`src/rtl/bus_copy_engine_if.sv`:
```
// Bus copy engine control and bus signal bundle.
// The engine takes the master side; the environment takes the slave side.
interface bus_copy_engine_if;
  logic       start;
  logic [7:0] src;
  logic [7:0] dst;
  logic [7:0] len;
  logic       abort;
  logic       write;
  logic       read;
  logic [7:0] address;
  logic [7:0] dout;
  logic [7:0] din;
  logic       busy;
  logic       done;
  logic       aborted;
  logic [7:0] remaining;

  modport master (
    input  start, src, dst, len, abort, din,
    output write, read, address, dout,
    output busy, done, aborted, remaining
  );

  modport slave (
    output start, src, dst, len, abort, din,
    input  write, read, address, dout,
    input  busy, done, aborted, remaining
  );
endinterface

```
`src/rtl/bus_copy_engine.sv`:
```
// Byte copy engine: read source, wait one cycle, write destination.
// All bus and status outputs are registered from the next state.
module bus_copy_engine (
  input  logic clk,
  input  logic rst,
  bus_copy_engine_if.master bus
);

  typedef enum logic [1:0] {
    IDLE,
    RD,
    WAIT,
    WR
  } state_t;

  state_t     state_q, state_d;
  logic [7:0] src_q, src_d;
  logic [7:0] dst_q, dst_d;
  logic [7:0] rem_q, rem_d;
  logic [7:0] addr_q, addr_d;
  logic [7:0] dout_q, dout_d;
  logic       read_q, read_d;
  logic       write_q, write_d;
  logic       busy_q, busy_d;
  logic       done_q, done_d;
  logic       abrt_q, abrt_d;

  always_ff @(posedge clk or negedge rst) begin
    if (!rst) begin
      state_q <= IDLE;
      src_q   <= 8'h00;
      dst_q   <= 8'h00;
      rem_q   <= 8'h00;
      addr_q  <= 8'h00;
      dout_q  <= 8'h00;
      read_q  <= 1'b0;
      write_q <= 1'b0;
      busy_q  <= 1'b0;
      done_q  <= 1'b0;
      abrt_q  <= 1'b0;
    end else begin
      state_q <= state_d;
      src_q   <= src_d;
      dst_q   <= dst_d;
      rem_q   <= rem_d;
      addr_q  <= addr_d;
      dout_q  <= dout_d;
      read_q  <= read_d;
      write_q <= write_d;
      busy_q  <= busy_d;
      done_q  <= done_d;
      abrt_q  <= abrt_d;
    end
  end

  always_comb begin
    state_d = state_q;
    src_d   = src_q;
    dst_d   = dst_q;
    rem_d   = rem_q;
    addr_d  = addr_q;
    dout_d  = dout_q;
    read_d  = 1'b0;
    write_d = 1'b0;
    done_d  = 1'b0;
    abrt_d  = 1'b0;
    unique case (state_q)
      IDLE: begin
        // done_q high means the previous copy just ended; hold off one cycle
        if (bus.start && !done_q) begin
          if (bus.len != 8'h00) begin
            src_d   = bus.src;
            dst_d   = bus.dst;
            rem_d   = bus.len;
            addr_d  = bus.src;
            read_d  = 1'b1;
            state_d = RD;
          end else begin
            done_d = 1'b1;
          end
        end
      end
      RD: begin
        if (bus.abort) begin
          abrt_d  = 1'b1;
          state_d = IDLE;
        end else begin
          state_d = WAIT;
        end
      end
      WAIT: begin
        if (bus.abort) begin
          abrt_d  = 1'b1;
          state_d = IDLE;
        end else begin
          dout_d  = bus.din;
          addr_d  = dst_q;
          write_d = 1'b1;
          state_d = WR;
        end
      end
      WR: begin
        rem_d = rem_q - 8'h01;
        src_d = src_q + 8'h01;
        dst_d = dst_q + 8'h01;
        if (bus.abort) begin
          abrt_d  = 1'b1;
          state_d = IDLE;
        end else if (rem_d != 8'h00) begin
          addr_d  = src_d;
          read_d  = 1'b1;
          state_d = RD;
        end else begin
          done_d  = 1'b1;
          state_d = IDLE;
        end
      end
      default: state_d = IDLE;
    endcase
    busy_d = (state_d != IDLE);
  end

  assign bus.read      = read_q;
  assign bus.write     = write_q;
  assign bus.address   = addr_q;
  assign bus.dout      = dout_q;
  assign bus.busy      = busy_q;
  assign bus.done      = done_q;
  assign bus.aborted   = abrt_q;
  assign bus.remaining = rem_q;

endmodule

```
`src/flat_wrapper.sv`:
```
// flat-port wrapper written by rule: the top's interface ports become plain ports
module bus_copy_engine_flat 
  (clk, rst, bus_start, bus_src, bus_dst, bus_len, bus_abort, bus_din, bus_write, bus_read, bus_address, bus_dout, bus_busy, bus_done, bus_aborted, bus_remaining);
  bus_copy_engine_if bus_i ();
  input  logic clk;
  input  logic rst;
  input wire logic [$bits(bus_i.start)-1:0] bus_start;
  input wire logic [$bits(bus_i.src)-1:0] bus_src;
  input wire logic [$bits(bus_i.dst)-1:0] bus_dst;
  input wire logic [$bits(bus_i.len)-1:0] bus_len;
  input wire logic [$bits(bus_i.abort)-1:0] bus_abort;
  input wire logic [$bits(bus_i.din)-1:0] bus_din;
  output wire logic [$bits(bus_i.write)-1:0] bus_write;
  output wire logic [$bits(bus_i.read)-1:0] bus_read;
  output wire logic [$bits(bus_i.address)-1:0] bus_address;
  output wire logic [$bits(bus_i.dout)-1:0] bus_dout;
  output wire logic [$bits(bus_i.busy)-1:0] bus_busy;
  output wire logic [$bits(bus_i.done)-1:0] bus_done;
  output wire logic [$bits(bus_i.aborted)-1:0] bus_aborted;
  output wire logic [$bits(bus_i.remaining)-1:0] bus_remaining;
  assign bus_i.start = bus_start;
  assign bus_i.src = bus_src;
  assign bus_i.dst = bus_dst;
  assign bus_i.len = bus_len;
  assign bus_i.abort = bus_abort;
  assign bus_i.din = bus_din;
  assign bus_write = bus_i.write;
  assign bus_read = bus_i.read;
  assign bus_address = bus_i.address;
  assign bus_dout = bus_i.dout;
  assign bus_busy = bus_i.busy;
  assign bus_done = bus_i.done;
  assign bus_aborted = bus_i.aborted;
  assign bus_remaining = bus_i.remaining;
  bus_copy_engine u_core (.clk(clk), .rst(rst), .bus(bus_i));
endmodule
```
`config.mk`:
```
export PLATFORM = ihp-sg13g2
export DESIGN_NAME = bus_copy_engine_flat
export DESIGN_NICKNAME = d
export VERILOG_FILES = /design/src/rtl/bus_copy_engine_if.sv /design/src/rtl/bus_copy_engine.sv /design/src/flat_wrapper.sv
export SDC_FILE = /design/constraint.sdc
export NUM_CORES = 1
export LEC_CHECK = 0
export BUFFER_PORTS_ARGS = -buffer_cell sg13g2_buf_2
export CAP_MARGIN = 20
export CORE_MARGIN = 17
export CORE_UTILIZATION = 48
export CTS_BUF_LIST = sg13g2_buf_16
export DETAILED_ROUTE_END_ITERATION = 12
export MAX_ROUTING_LAYER = Metal4
export PLACE_DENSITY = 0.74
export SLEW_MARGIN = 30
export SYNTH_ARGS = -nofsm -noshare
export SYNTH_HDL_FRONTEND = slang
export SYNTH_SLANG_ARGS = --single-unit
```
`constraint.sdc`:
```
create_clock -name clk -period 2.85 [get_ports clk]
set_input_delay 0.7125 -clock clk [delete_from_list [all_inputs] [get_ports clk]]
set_output_delay 0.7125 -clock clk [all_outputs]
set_load 0.02 [all_outputs]
```
==> out/results.tsv, run 1 <==
stage	metric	value	unit
run_status	status	finished, final reports clean	
synth	synth.area.top_cells	dfrbpq_1 52%, mux2_1 7.4%, o21ai_1 5.1%, a21oi_1 3.9%, nor2_1 3.6%	
floorplan	n_tap_cell	0	
synth	yosys_warnings	1	
drt	top_layer	Metal4	
critical_path	worst_setup_path_end_kind	flip-flop	
cts	cts_root_buf	buf_16	
drt	wl_metal2	4430	um
critical_path	path_class	input pin to flip-flop	
critical_path	crit_required	2.86	ns
synth	syn-num-nets	284	
sta	layout_worst_path_cycle_share	63.0	%
finish	final_core_util	62.3	%
floorplan	die_y	130	um
grt	grt_max_degree	9	
power_and_ir_drop	p_leak	241	nW
floorplan	fp-row-count	24	
drt	routed_wl	8580	um
cts	cts.clk_slew.worst_paths	0.02	ns
drt	wl_metal3	3870	um
synth	yosysUniqueCellTypes	34	
drt	antenna_left	0	
critical_path	crit_family	simple AND/OR/NAND/NOR gates	
cts	cts_tree	built	
synth	synth_seq_area_share	51.9	%
floorplan	core	8670	um2
sta	slew_violations	0	
drt	viasPerCell	6.28	
floorplan	die-area	16900	um2
synth	post-synth-top-count-cell	dfrbpq_1	
floorplan	start_util	51.2	%
synth	synth_common_cells	47 x dfrbpq_1, 25 x o21ai_1, 22 x nor2_1, 20 x inv_1, 19 x a21oi_1	
cts	post_cts_resize_count	0	
grt	grt_antenna_before_repair	0	
finish	area_growth	21.6	%
place	dp_cells	320	
cts	htreeDepth	3	
grt	grt_pass1_wl	13800	um
cts	cts.sinks	47	
critical_path	cp_data_arrival_time	1.81	ns
power_and_ir_drop	irDropWorstVdd	8550	uV
synth	synthCells	248	
critical_path	cp_slowest_cell	nor4_2	
critical_path	cp_num_buf_inv	3	
drt	drtIter0Drc	122	
drt	metal4_length	270	um
finish	n_antenna_cell	0	
critical_path	start_kind	input pin	
cts	ctsHoldBuffers	0	
synth	synth_top_area_cell	dfrbpq_1	
sta	drv_fanout	0	
sta	hold_viol_final	0	
synth	synth_seq_cells	47	
synth	postSynthAreaPerCell	17.9	um2
drt	num_vias	2072	
grt	grt_use_total	9.91	%
flow_run	maxCapViolations	0	
sta	setup-violations-final	0	
drt	drc	0	
sta	rsz0062_at_grt	false	
critical_path	crit_fanout	7	
critical_path	critical-path-max-stage-delay	0.30	ns
place	gp_congestion	0.637	
critical_path	crit_chain	buf_2 -> inv_1 -> nor4_2 -> a21o_2 -> buf_1 -> a21oi_1 -> nor3_1	
sta	finClkSkew	0.00444	ns
grt	first_global_vias	2215	
place	numPortBuffers	64	
cts	cts_buffers	9	
finish	drive_above_1_share	24.2	%
place	place_hpwl	6590	um
floorplan	boundaryPins	65	
floorplan	die_w	130	um
sta	final.setup.tns	0	ns
finish	nNetsFinal	367	
cts	postCtsSetupRepairBufs	0	
sta	slew_headroom	86.4	%
power_and_ir_drop	powerDensity	562	nW/um2
sta	tightest_slew	0.341	ns
cts	cts_buffer_depth	2	
finish	final-instance-count-excl-fill	330	
sta	period_minus_slack	1.80	ns
synth	synth_flop_cell	dfrbpq_1	
worst_hold_path	hp-class	flip-flop to flip-flop	
drt	wl_per_cell	26.0	um
drt	firstDrtPassIters	4	
synth	syn-cell-area	4440	um2
sta	max_freq	0.557	GHz
synth	netlist.area_leader.share	51.9	%
cts	clk_latency	0.16	ns
finish	fill_cells	451	
grt	grt-ovfl-total	0	
flip-flops by register name, summed over array words and instances, names as in the netlist:
register and flops:
u_core.bus.aborted 1, u_core.state_q 2, u_core.bus.address 8, u_core.bus.remaining 8, u_core.bus.read 1, u_core.bus.done 1
u_core.bus.busy 1, u_core.dst_q 8, u_core.bus.dout 8, u_core.src_q 8, u_core.bus.write 1
metal layers:
layer	vias up	track usage [%]
Metal2	949	18.1
Metal5	-	-
Metal4	0	0.165
Metal3	39	11.1
Metal1	1084	-
cells in the final DEF, fill, tap and decap left out, types with 4 or more instances in the layout:
cell type | Yosys | layout
a21oi_1 | 19 | 19
a221oi_1 | 9 | 9
a22oi_1 | 9 | 9
and2_1 | 8 | 8
and4_1 | 4 | 4
buf_1 | 4 | 20
buf_16 | 1 | 9
buf_2 | 4 | 64
dfrbpq_1 | 47 | 47
inv_1 | 20 | 21
mux2_1 | 18 | 18
nand2_1 | 11 | 11
nand2b_1 | 6 | 6
nand3_1 | 6 | 6
nor2_1 | 22 | 22
nor3_1 | 4 | 4
o21ai_1 | 25 | 25
xnor2_1 | 5 | 5
stage by stage:
step | area (um2) | setup WS [ns] | power [mW] | hold slack, ns
finish | 5400 | 1.05 | 3.03 | 0.308
detailed placement | 4980 | 0.893 | 2.39 | 0.307
global route | 5400 | 0.938 | 3.19 | 0.324
global placement | 4980 | 0.948 | 2.37 | 0.297
CTS | 5400 | 1.06 | 3.05 | 0.313
floorplan | 4440 | 1.27 | 2.14 | 0.282
worst reg2reg max path, stage by stage (launching register included):
cell and delay (ns):
dfrbpq_1 0.20, buf_1 0.20, inv_1 0.21, nor3_1 0.25
nand2b_2 0.16, buf_1 0.21, mux2_1 0.21
where the power goes:
group	internal [mW]	switching, mW
registers	1.32	0.156
clock network	0.459	0.193
logic	0.405	0.498
area by class of cell:
| class | instances | area, um2 | share of cell area (%) |
|---|---|---|---|
| clock buffer | 9 | 408 | 7.57 |
| clock inverter | 1 | 5.44 | 0.101 |
| inverter | 20 | 109 | 2.02 |
| sequential | 47 | 2300 | 42.7 |
| timing repair buffer | 84 | 726 | 13.4 |
| multi-input combinational | 169 | 1850 | 34.2 |
final timing paths:
kind                                         from                     to  slack, ns  cells after the start
worst max-delay path                    bus_start        u_core.dst_q[4]       1.05                      7
worst max register to register  u_core.state_q[1]  u_core.bus.address[1]       1.29                      6
worst min-delay path              u_core.dst_q[7]        u_core.dst_q[7]       0.31                      2
min in group asynchronous                     rst     u_core.bus.dout[5]       0.80                      1
worst min register to register    u_core.dst_q[7]        u_core.dst_q[7]       0.31                      2
max in group asynchronous                     rst        u_core.dst_q[6]       1.38                      4
logic make-up (layout without fill, tap and decap cells):
family                 count (synthesis)  count (layout)  share of synthesized area, %
multiplexers                          18              18                          7.36
AO/OA/AOI/OAI                         66              66                          15.4
XOR/XNOR                               7               7                          2.29
flip-flops                            47              47                          51.9
buffers and inverters                 32             114                          6.54
AND/OR/NAND/NOR                       78              78                          16.6
(Power assumes the default switching activity.)
==> run 2, diff against run 1 <==
==> constraint.sdc (replaced) <==
create_clock -name clk -period 1.7 [get_ports clk]
set_input_delay 0.425 -clock clk [delete_from_list [all_inputs] [get_ports clk]]
set_output_delay 0.425 -clock clk [all_outputs]
set_load 0.02 [all_outputs]
==> run 2 against run 1 <==
Cell count rose by 0.91%. Wire length rose by 3.2%. Sequential power rose by 68%. Clock skew fell by 0.0027 ns. Flip-flop and latch count did not move.
==> out/results.tsv, run 2 (synthesized netlist as in run 1, its figures left out) <==
stage	metric	value	unit	change
run_status	status	finished, final reports clean		unchanged
worst_hold_path	hp-class	flip-flop to flip-flop		unchanged
critical_path	cp_data_arrival_time	1.44	ns	was 1.81 ns
sta	layout_worst_path_cycle_share	82.0	%	
drt	drtIter0Drc	117		was 122
floorplan	start_util	51.2	%	unchanged
grt	first_global_vias	2207		was 2215
critical_path	rr_worst_depth	6		unchanged
cts	post_cts_resize_count	0		unchanged
critical_path	worst_setup_path_end_kind	flip-flop		unchanged
finish	n_antenna_cell	0		unchanged
critical_path	crit_fanout	8		was 7
worst_hold_path	hold_path_startpoint	u_core.src_q[7]		was u_core.dst_q[7]
critical_path	reg2reg_to	u_core.bus.address[0]		was u_core.bus.address[1]
drt	metal4_length	179	um	was 270 um
cts	cts_buffers	9		unchanged
power_and_ir_drop	switchingPower	1.42	mW	was 0.847 mW
cts	cts_buffer_depth	2		unchanged
grt	grt_pass1_wl	14000	um	was 13800 um
worst_hold_path	min_to	u_core.src_q[7]		was u_core.dst_q[7]
critical_path	rrSetupSlack	0.38	ns	was 1.29 ns
drt	top_layer	Metal4		unchanged
drt	antenna_left	0		unchanged
cts	ctsHoldBuffers	0		unchanged
power_and_ir_drop	p_leak	238	nW	was 241 nW
sta	slew_violations	0		unchanged
cts	cts.clk_slew.worst_paths	0.02	ns	about the same
sta	finClkSkew	0.00177	ns	was 0.00444 ns
finish	layout.cells.most_common	buf_2		unchanged
sta	max_freq	0.717	GHz	
finish	nNetsFinal	370		was 367
power_and_ir_drop	irDropWorstVdd	7050	uV	was 8550 uV
cts	clk_latency	0.16	ns	about the same
drt	wl_per_cell	26.6	um	was 26.0 um
cts	postCtsSetupRepairBufs	0		unchanged
sta	slew_headroom	90.2	%	was 86.4%
cts	cts_tree	built		unchanged
flow_run	maxCapViolations	0		unchanged
sta	setup-violations-final	0		unchanged
drt	viasPerCell	6.14		was 6.28
power_and_ir_drop	combPwrFrac	29.8	%	about the same
grt	grt_max_degree	9		unchanged
power_and_ir_drop	p_clk_share	21.3	%	was 21.5%
drt	num_vias	2045		was 2072
floorplan	core	8670	um2	unchanged
drt	wl_metal2	4800	um	was 4430 um
place	gp_congestion	0.650		was 0.637
sta	worst_slack	0.305	ns	was 1.05 ns
grt	grt_antenna_before_repair	0		unchanged
finish	drive_above_1_share	24.9	%	was 24.2%
floorplan	die_w	130	um	unchanged
place	place_hpwl	6940	um	was 6590 um
cts	cts_root_buf	buf_16		unchanged
power_and_ir_drop	powerDensity	940	nW/um2	was 562 nW/um2
critical_path	path_class	input pin to flip-flop		unchanged
floorplan	boundaryPins	65		unchanged
floorplan	die-area	16900	um2	unchanged
power_and_ir_drop	p_int	3.68	mW	was 2.19 mW
place	pre_cts_ws	0.151	ns	was 0.893 ns
drt	drc	0		unchanged
critical_path	reg2reg_from	u_core.bus.remaining[2]		was u_core.state_q[1]
finish	layout_common_cells	67 x buf_2, 47 x dfrbpq_1, 25 x o21ai_1		was 64 x buf_2, 47 x dfrbpq_1, 25 x o21ai_1
power_and_ir_drop	seq_power_share	48.9	%	was 48.7%
cts	htreeDepth	3		unchanged
sta	hold_viol_final	0		unchanged
floorplan	fp-row-count	24		unchanged
sta	rsz0062_at_grt	false		unchanged
drt	firstDrtPassIters	4		unchanged
critical_path	worstSetupStartpoint	bus_len[6]		was bus_start
floorplan	n_tap_cell	0		unchanged
worst_hold_path	worstHoldPathCells	2		unchanged
sta	tightest_slew	0.245	ns	was 0.341 ns
power_and_ir_drop	switching_share	27.9	%	about the same
floorplan	die_y	130	um	unchanged
drt	routed_wl	8850	um	was 8580 um
sta	period_minus_slack	1.39	ns	
drt	wl_metal3	3870	um	unchanged
sta	drv_fanout	0		unchanged
sta	final.setup.tns	0	ns	unchanged
grt	grt-ovfl-total	0		unchanged
critical_path	crit_required	1.74	ns	was 2.86 ns
finish	area_growth	22.2	%	was 21.6%
critical_path	start_kind	input pin		unchanged
place	numPortBuffers	64		unchanged
grt	grt_use_total	10.2	%	was 9.91%
cts	cts.sinks	47		unchanged
==> run 2: changes by cell type in the layout (fill, tap and decap cells not counted) <==
cell and change:
buf_2 +3
==> run 2: power groups by stage <==
| stage | registers, mW | logic [mW] | clock network (mW) |
|---|---|---|---|
| 2_1_floorplan | 2.61 | 0.971 | 0 |
| 3_3_place_gp | 2.49 | 1.49 | 0 |
| 3_5_place_dp | 2.51 | 1.52 | 0 |
| 4_1_cts | 2.50 | 1.53 | 1.10 |
| 5_1_grt | 2.55 | 1.68 | 1.15 |
| 6_report | 2.49 | 1.52 | 1.08 |
==> run 2: worst max path at each step <==
stage	end	slack, ns	depth (start not counted)
final	u_core.bus.address[0]	0.31	7
after floorplan	u_core.bus.address[3]	0.40	6
after detailed placement	u_core.bus.address[0]	0.15	7
after global placement	u_core.bus.address[3]	0.19	7
after CTS	u_core.bus.remaining[7]	0.33	7
after global routing	u_core.bus.address[4]	0.25	7
==> run 2: per-stage QoR <==
stage,cells,hold WS [ns],util [%],total power [mW],cell area [um2]
after floorplan,248,0.282,-,3.58,4440
after global placement,323,0.298,57.8,3.99,5010
after detailed placement,323,0.305,57.8,4.03,5010
after CTS,333,0.311,62.6,5.13,5420
after global routing,333,0.322,62.6,5.38,5420
final,333,0.310,62.6,5.10,5420
==> run 2: layout make-up <==
| cell class | count | area [um2] |
|---|---|---|
| inverters | 20 | 109 |
| clock inverters | 1 | 5.44 |
| repair buffers | 87 | 753 |
| multi-input cells | 169 | 1850 |
| clock buffers | 9 | 408 |
| flip-flops and latches | 47 | 2300 |
| fillers | 451 | 3240 |
==> run 2: layer usage <==
metal / track usage [%] / up-vias
Metal1: - / 1085
Metal2: 19.1 / 915
Metal3: 11.3 / 45
Metal4: 0 / 0
Metal5: - / -
==> run 2: worst max-delay path, cell delays in order <==
cell and delay (ns):
buf_2 0.07, nor4_1 0.20, nand2_2 0.16, a22oi_1 0.21, nand2b_2 0.08, buf_2 0.15
mux2_1 0.15
==> run 3, diff against run 2 <==
--- a/config.mk
+++ b/config.mk
@@ -12,7 +12,7 @@
 export CTS_BUF_LIST = sg13g2_buf_16
 export DETAILED_ROUTE_END_ITERATION = 12
 export MAX_ROUTING_LAYER = Metal4
-export PLACE_DENSITY = 0.74
+export PLACE_DENSITY = 0.77
 export SLEW_MARGIN = 30
 export SYNTH_ARGS = -nofsm -noshare
 export SYNTH_HDL_FRONTEND = slang
==> constraint.sdc (replaced) <==
create_clock -name clk -period 1.2 [get_ports clk]
set_input_delay 0.3 -clock clk [delete_from_list [all_inputs] [get_ports clk]]
set_output_delay 0.3 -clock clk [all_outputs]
set_load 0.02 [all_outputs]
==> run 3 against run 2 <==
Critical path type is now flip-flop to flip-flop. Total power grew 47%. Combinational power increased by 60%. Critical endpoint is now u_core.bus.address[4]. Sequential power increased by 41%. Global-route usage increased by 0.28 points. Cell count rose by 11%. Wire length rose by 1.7%. Sequential share of layout area shrank 2.7 points. Worst hold slack got worse by 0.0033 ns. Clock power increased by 44%.
==> out/results.tsv, run 3 (synthesized netlist as in run 1, its figures left out) <==
stage	metric	value	unit	change
critical_path	crit_required	1.24	ns	was 1.74 ns
sta	setup-violations-final	0		unchanged
finish	seqCellArea	2310	um2	was 2300 um2
finish	final_cell_area	5800	um2	was 5420 um2
place	dp_cells	354		was 323
sta	finClkSkew	0.00264	ns	was 0.00177 ns
place	place_area	5320	um2	was 5010 um2
drt	top_layer	Metal4		unchanged
floorplan	core	8670	um2	unchanged
drt	viasPerCell	5.89		was 6.14
power_and_ir_drop	irDropWorstVdd	11900	uV	was 7050 uV
power_and_ir_drop	powerDensity	1290	nW/um2	was 940 nW/um2
drt	drc	0		unchanged
finish	drive_above_1_share	26.6	%	was 24.9%
cts	clk_latency	0.16	ns	about the same
place	numPortBuffers	64		unchanged
finish	area_growth	30.8	%	was 22.2%
floorplan	start_util	51.2	%	unchanged
place	place_hpwl	7120	um	was 6940 um
finish	n_antenna_cell	0		unchanged
critical_path	cp_data_arrival_time	1.17	ns	was 1.44 ns
drt	num_vias	2175		was 2045
place	gp_congestion	0.652		was 0.650
worst_hold_path	hold_path_startpoint	u_core.dst_q[6]		was u_core.src_q[7]
floorplan	die_w	130	um	unchanged
finish	nNetsFinal	406		was 370
critical_path	rr_worst_depth	6		unchanged
sta	hold_viol_final	0		unchanged
sta	worst_slack	0.0717	ns	was 0.305 ns
grt	grt_use_total	10.5	%	was 10.2%
drt	metal4_length	128	um	was 179 um
drt	routed_wl	9000	um	was 8850 um
cts	cts_root_buf	buf_16		unchanged
worst_hold_path	min_to	u_core.dst_q[6]		was u_core.src_q[7]
floorplan	die_y	130	um	unchanged
cts	cts.clk_slew.worst_paths	0.02	ns	about the same
critical_path	start_kind	flip-flop		was input pin
grt	grt_max_degree	9		unchanged
drt	firstDrtPassIters	4		unchanged
sta	slew_violations	0		unchanged
critical_path	path_class	flip-flop to flip-flop		was input pin to flip-flop
cts	ctsHoldBuffers	0		unchanged
grt	grt_pass1_wl	14600	um	was 14000 um
finish	layout_common_cells	69 x buf_2, 47 x buf_1, 43 x dfrbpq_1		was 67 x buf_2, 47 x dfrbpq_1, 25 x o21ai_1
critical_path	reg2reg_from	u_core.bus.remaining[4]		was u_core.bus.remaining[2]
cts	cts_buffers	9		unchanged
finish	fill_cells	438		was 451
cts	htreeDepth	3		unchanged
floorplan	die-area	16900	um2	unchanged
sta	layout_worst_path_cycle_share	94.0	%	
sta	drv_fanout	0		unchanged
sta	slew_headroom	90.1	%	was 90.2%
place	pre_cts_ws	-0.113	ns	was 0.151 ns
drt	antenna_left	0		unchanged
finish	final-instance-count-excl-fill	369		was 333
floorplan	n_tap_cell	0		unchanged
critical_path	rrSetupSlack	0.07	ns	was 0.38 ns
run_status	status	finished, final reports clean		unchanged
drt	wl_metal3	3810	um	was 3870 um
finish	multi_input_area	1870	um2	was 1850 um2
finish	layout.cells.most_common	buf_2		unchanged
drt	wl_per_cell	24.4	um	was 26.6 um
drt	wl_metal2	5060	um	was 4800 um
grt	first_global_vias	2397		was 2207
grt	grt_antenna_before_repair	0		unchanged
floorplan	fp-row-count	24		unchanged
grt	grt-ovfl-total	0		unchanged
drt	drtIter0Drc	112		was 117
flow_run	maxCapViolations	0		unchanged
critical_path	crit_fanout	8		unchanged
worst_hold_path	worstHoldPathCells	1		was 2
critical_path	worst_setup_path_end_kind	flip-flop		unchanged
worst_hold_path	hp-class	flip-flop to flip-flop		unchanged
cts	cts_buffer_depth	2		unchanged
floorplan	boundaryPins	65		unchanged
sta	period_minus_slack	1.13	ns	
cts	cts_tree	built		unchanged
cts	cts.sinks	47		unchanged
sta	max_freq	0.886	GHz	
critical_path	reg2reg_to	u_core.bus.address[4]		was u_core.bus.address[0]
power_and_ir_drop	p_leak	219	nW	was 238 nW
sta	tightest_slew	0.247	ns	was 0.245 ns
[run 3: cell types whose count changed in the layout (fill, tap and decap cells not counted)]
cell,change
buf_2,+2
dfrbpq_1,-4
buf_1,+27
dfrbpq_2,+4
buf_8,+4
nor4_1,-2
buf_4,+3
nor4_2,+2
[run 3: layer usage]
metal / vias to the layer above / GRT usage (%)
Metal1: 1165 / -
Metal2: 976 / 19.6
Metal3: 34 / 11.5
Metal4: 0 / 0.110
Metal5: - / -
[run 3: final cells by class]
cell class              instances  share of cell area [%]
clock buffers                   9                    7.03
flip-flops and latches         47                    39.8
clock inverters                 1                  0.0938
inverters                      20                    1.88
multi-input cells             169                    32.2
repair buffers                123                    19.0
[run 3: what timing repair did]
item | 4_1_cts | 5_1_grt
setup buffers | 0 | 5
resized for setup | 0 | 7
endpoints found under the setup margin | 0 | 24
[run 3: through the flow]
stage	total power, mW	hold slack (ns)	setup TNS (ns)	util, %
2_1_floorplan	5.07	0.282	0	-
3_3_place_gp	5.84	0.300	-1.29	61.4
3_5_place_dp	5.92	0.301	-2.30	61.4
4_1_cts	7.49	0.294	0	66.2
5_1_grt	7.89	0.307	-0.00305	67.0
6_report	7.49	0.306	0	67.0
[run 3: worst max path at each step]
stage                                       start                     to  slack [ns]  cells past startpoint
after floorplan                        bus_len[6]  u_core.bus.address[3]        0.03                      6
after global placement                 bus_len[2]        u_core.src_q[5]       -0.07                      8
after detailed placement               bus_len[6]        u_core.dst_q[3]       -0.11                      8
after CTS                 u_core.bus.remaining[2]  u_core.bus.address[4]        0.04                      6
after global routing      u_core.bus.remaining[3]  u_core.bus.address[0]      -0.003                      6
final                     u_core.bus.remaining[4]  u_core.bus.address[4]        0.07                      6
[run 3: power breakdown]
part	total [mW]	switching (mW)	internal (mW)
logic	2.43	1.27	1.16
clock network	1.55	0.458	1.09
registers	3.51	0.356	3.15
total	7.49	2.09	5.41
[run 3: worst max-delay path, stage by stage, from the launching register on]
cell and delay, ns:
dfrbpq_2 0.18, nor4_2 0.16, nand4_1 0.17, a22oi_1 0.17, nand2b_2 0.10, buf_8 0.11
mux2_1 0.13
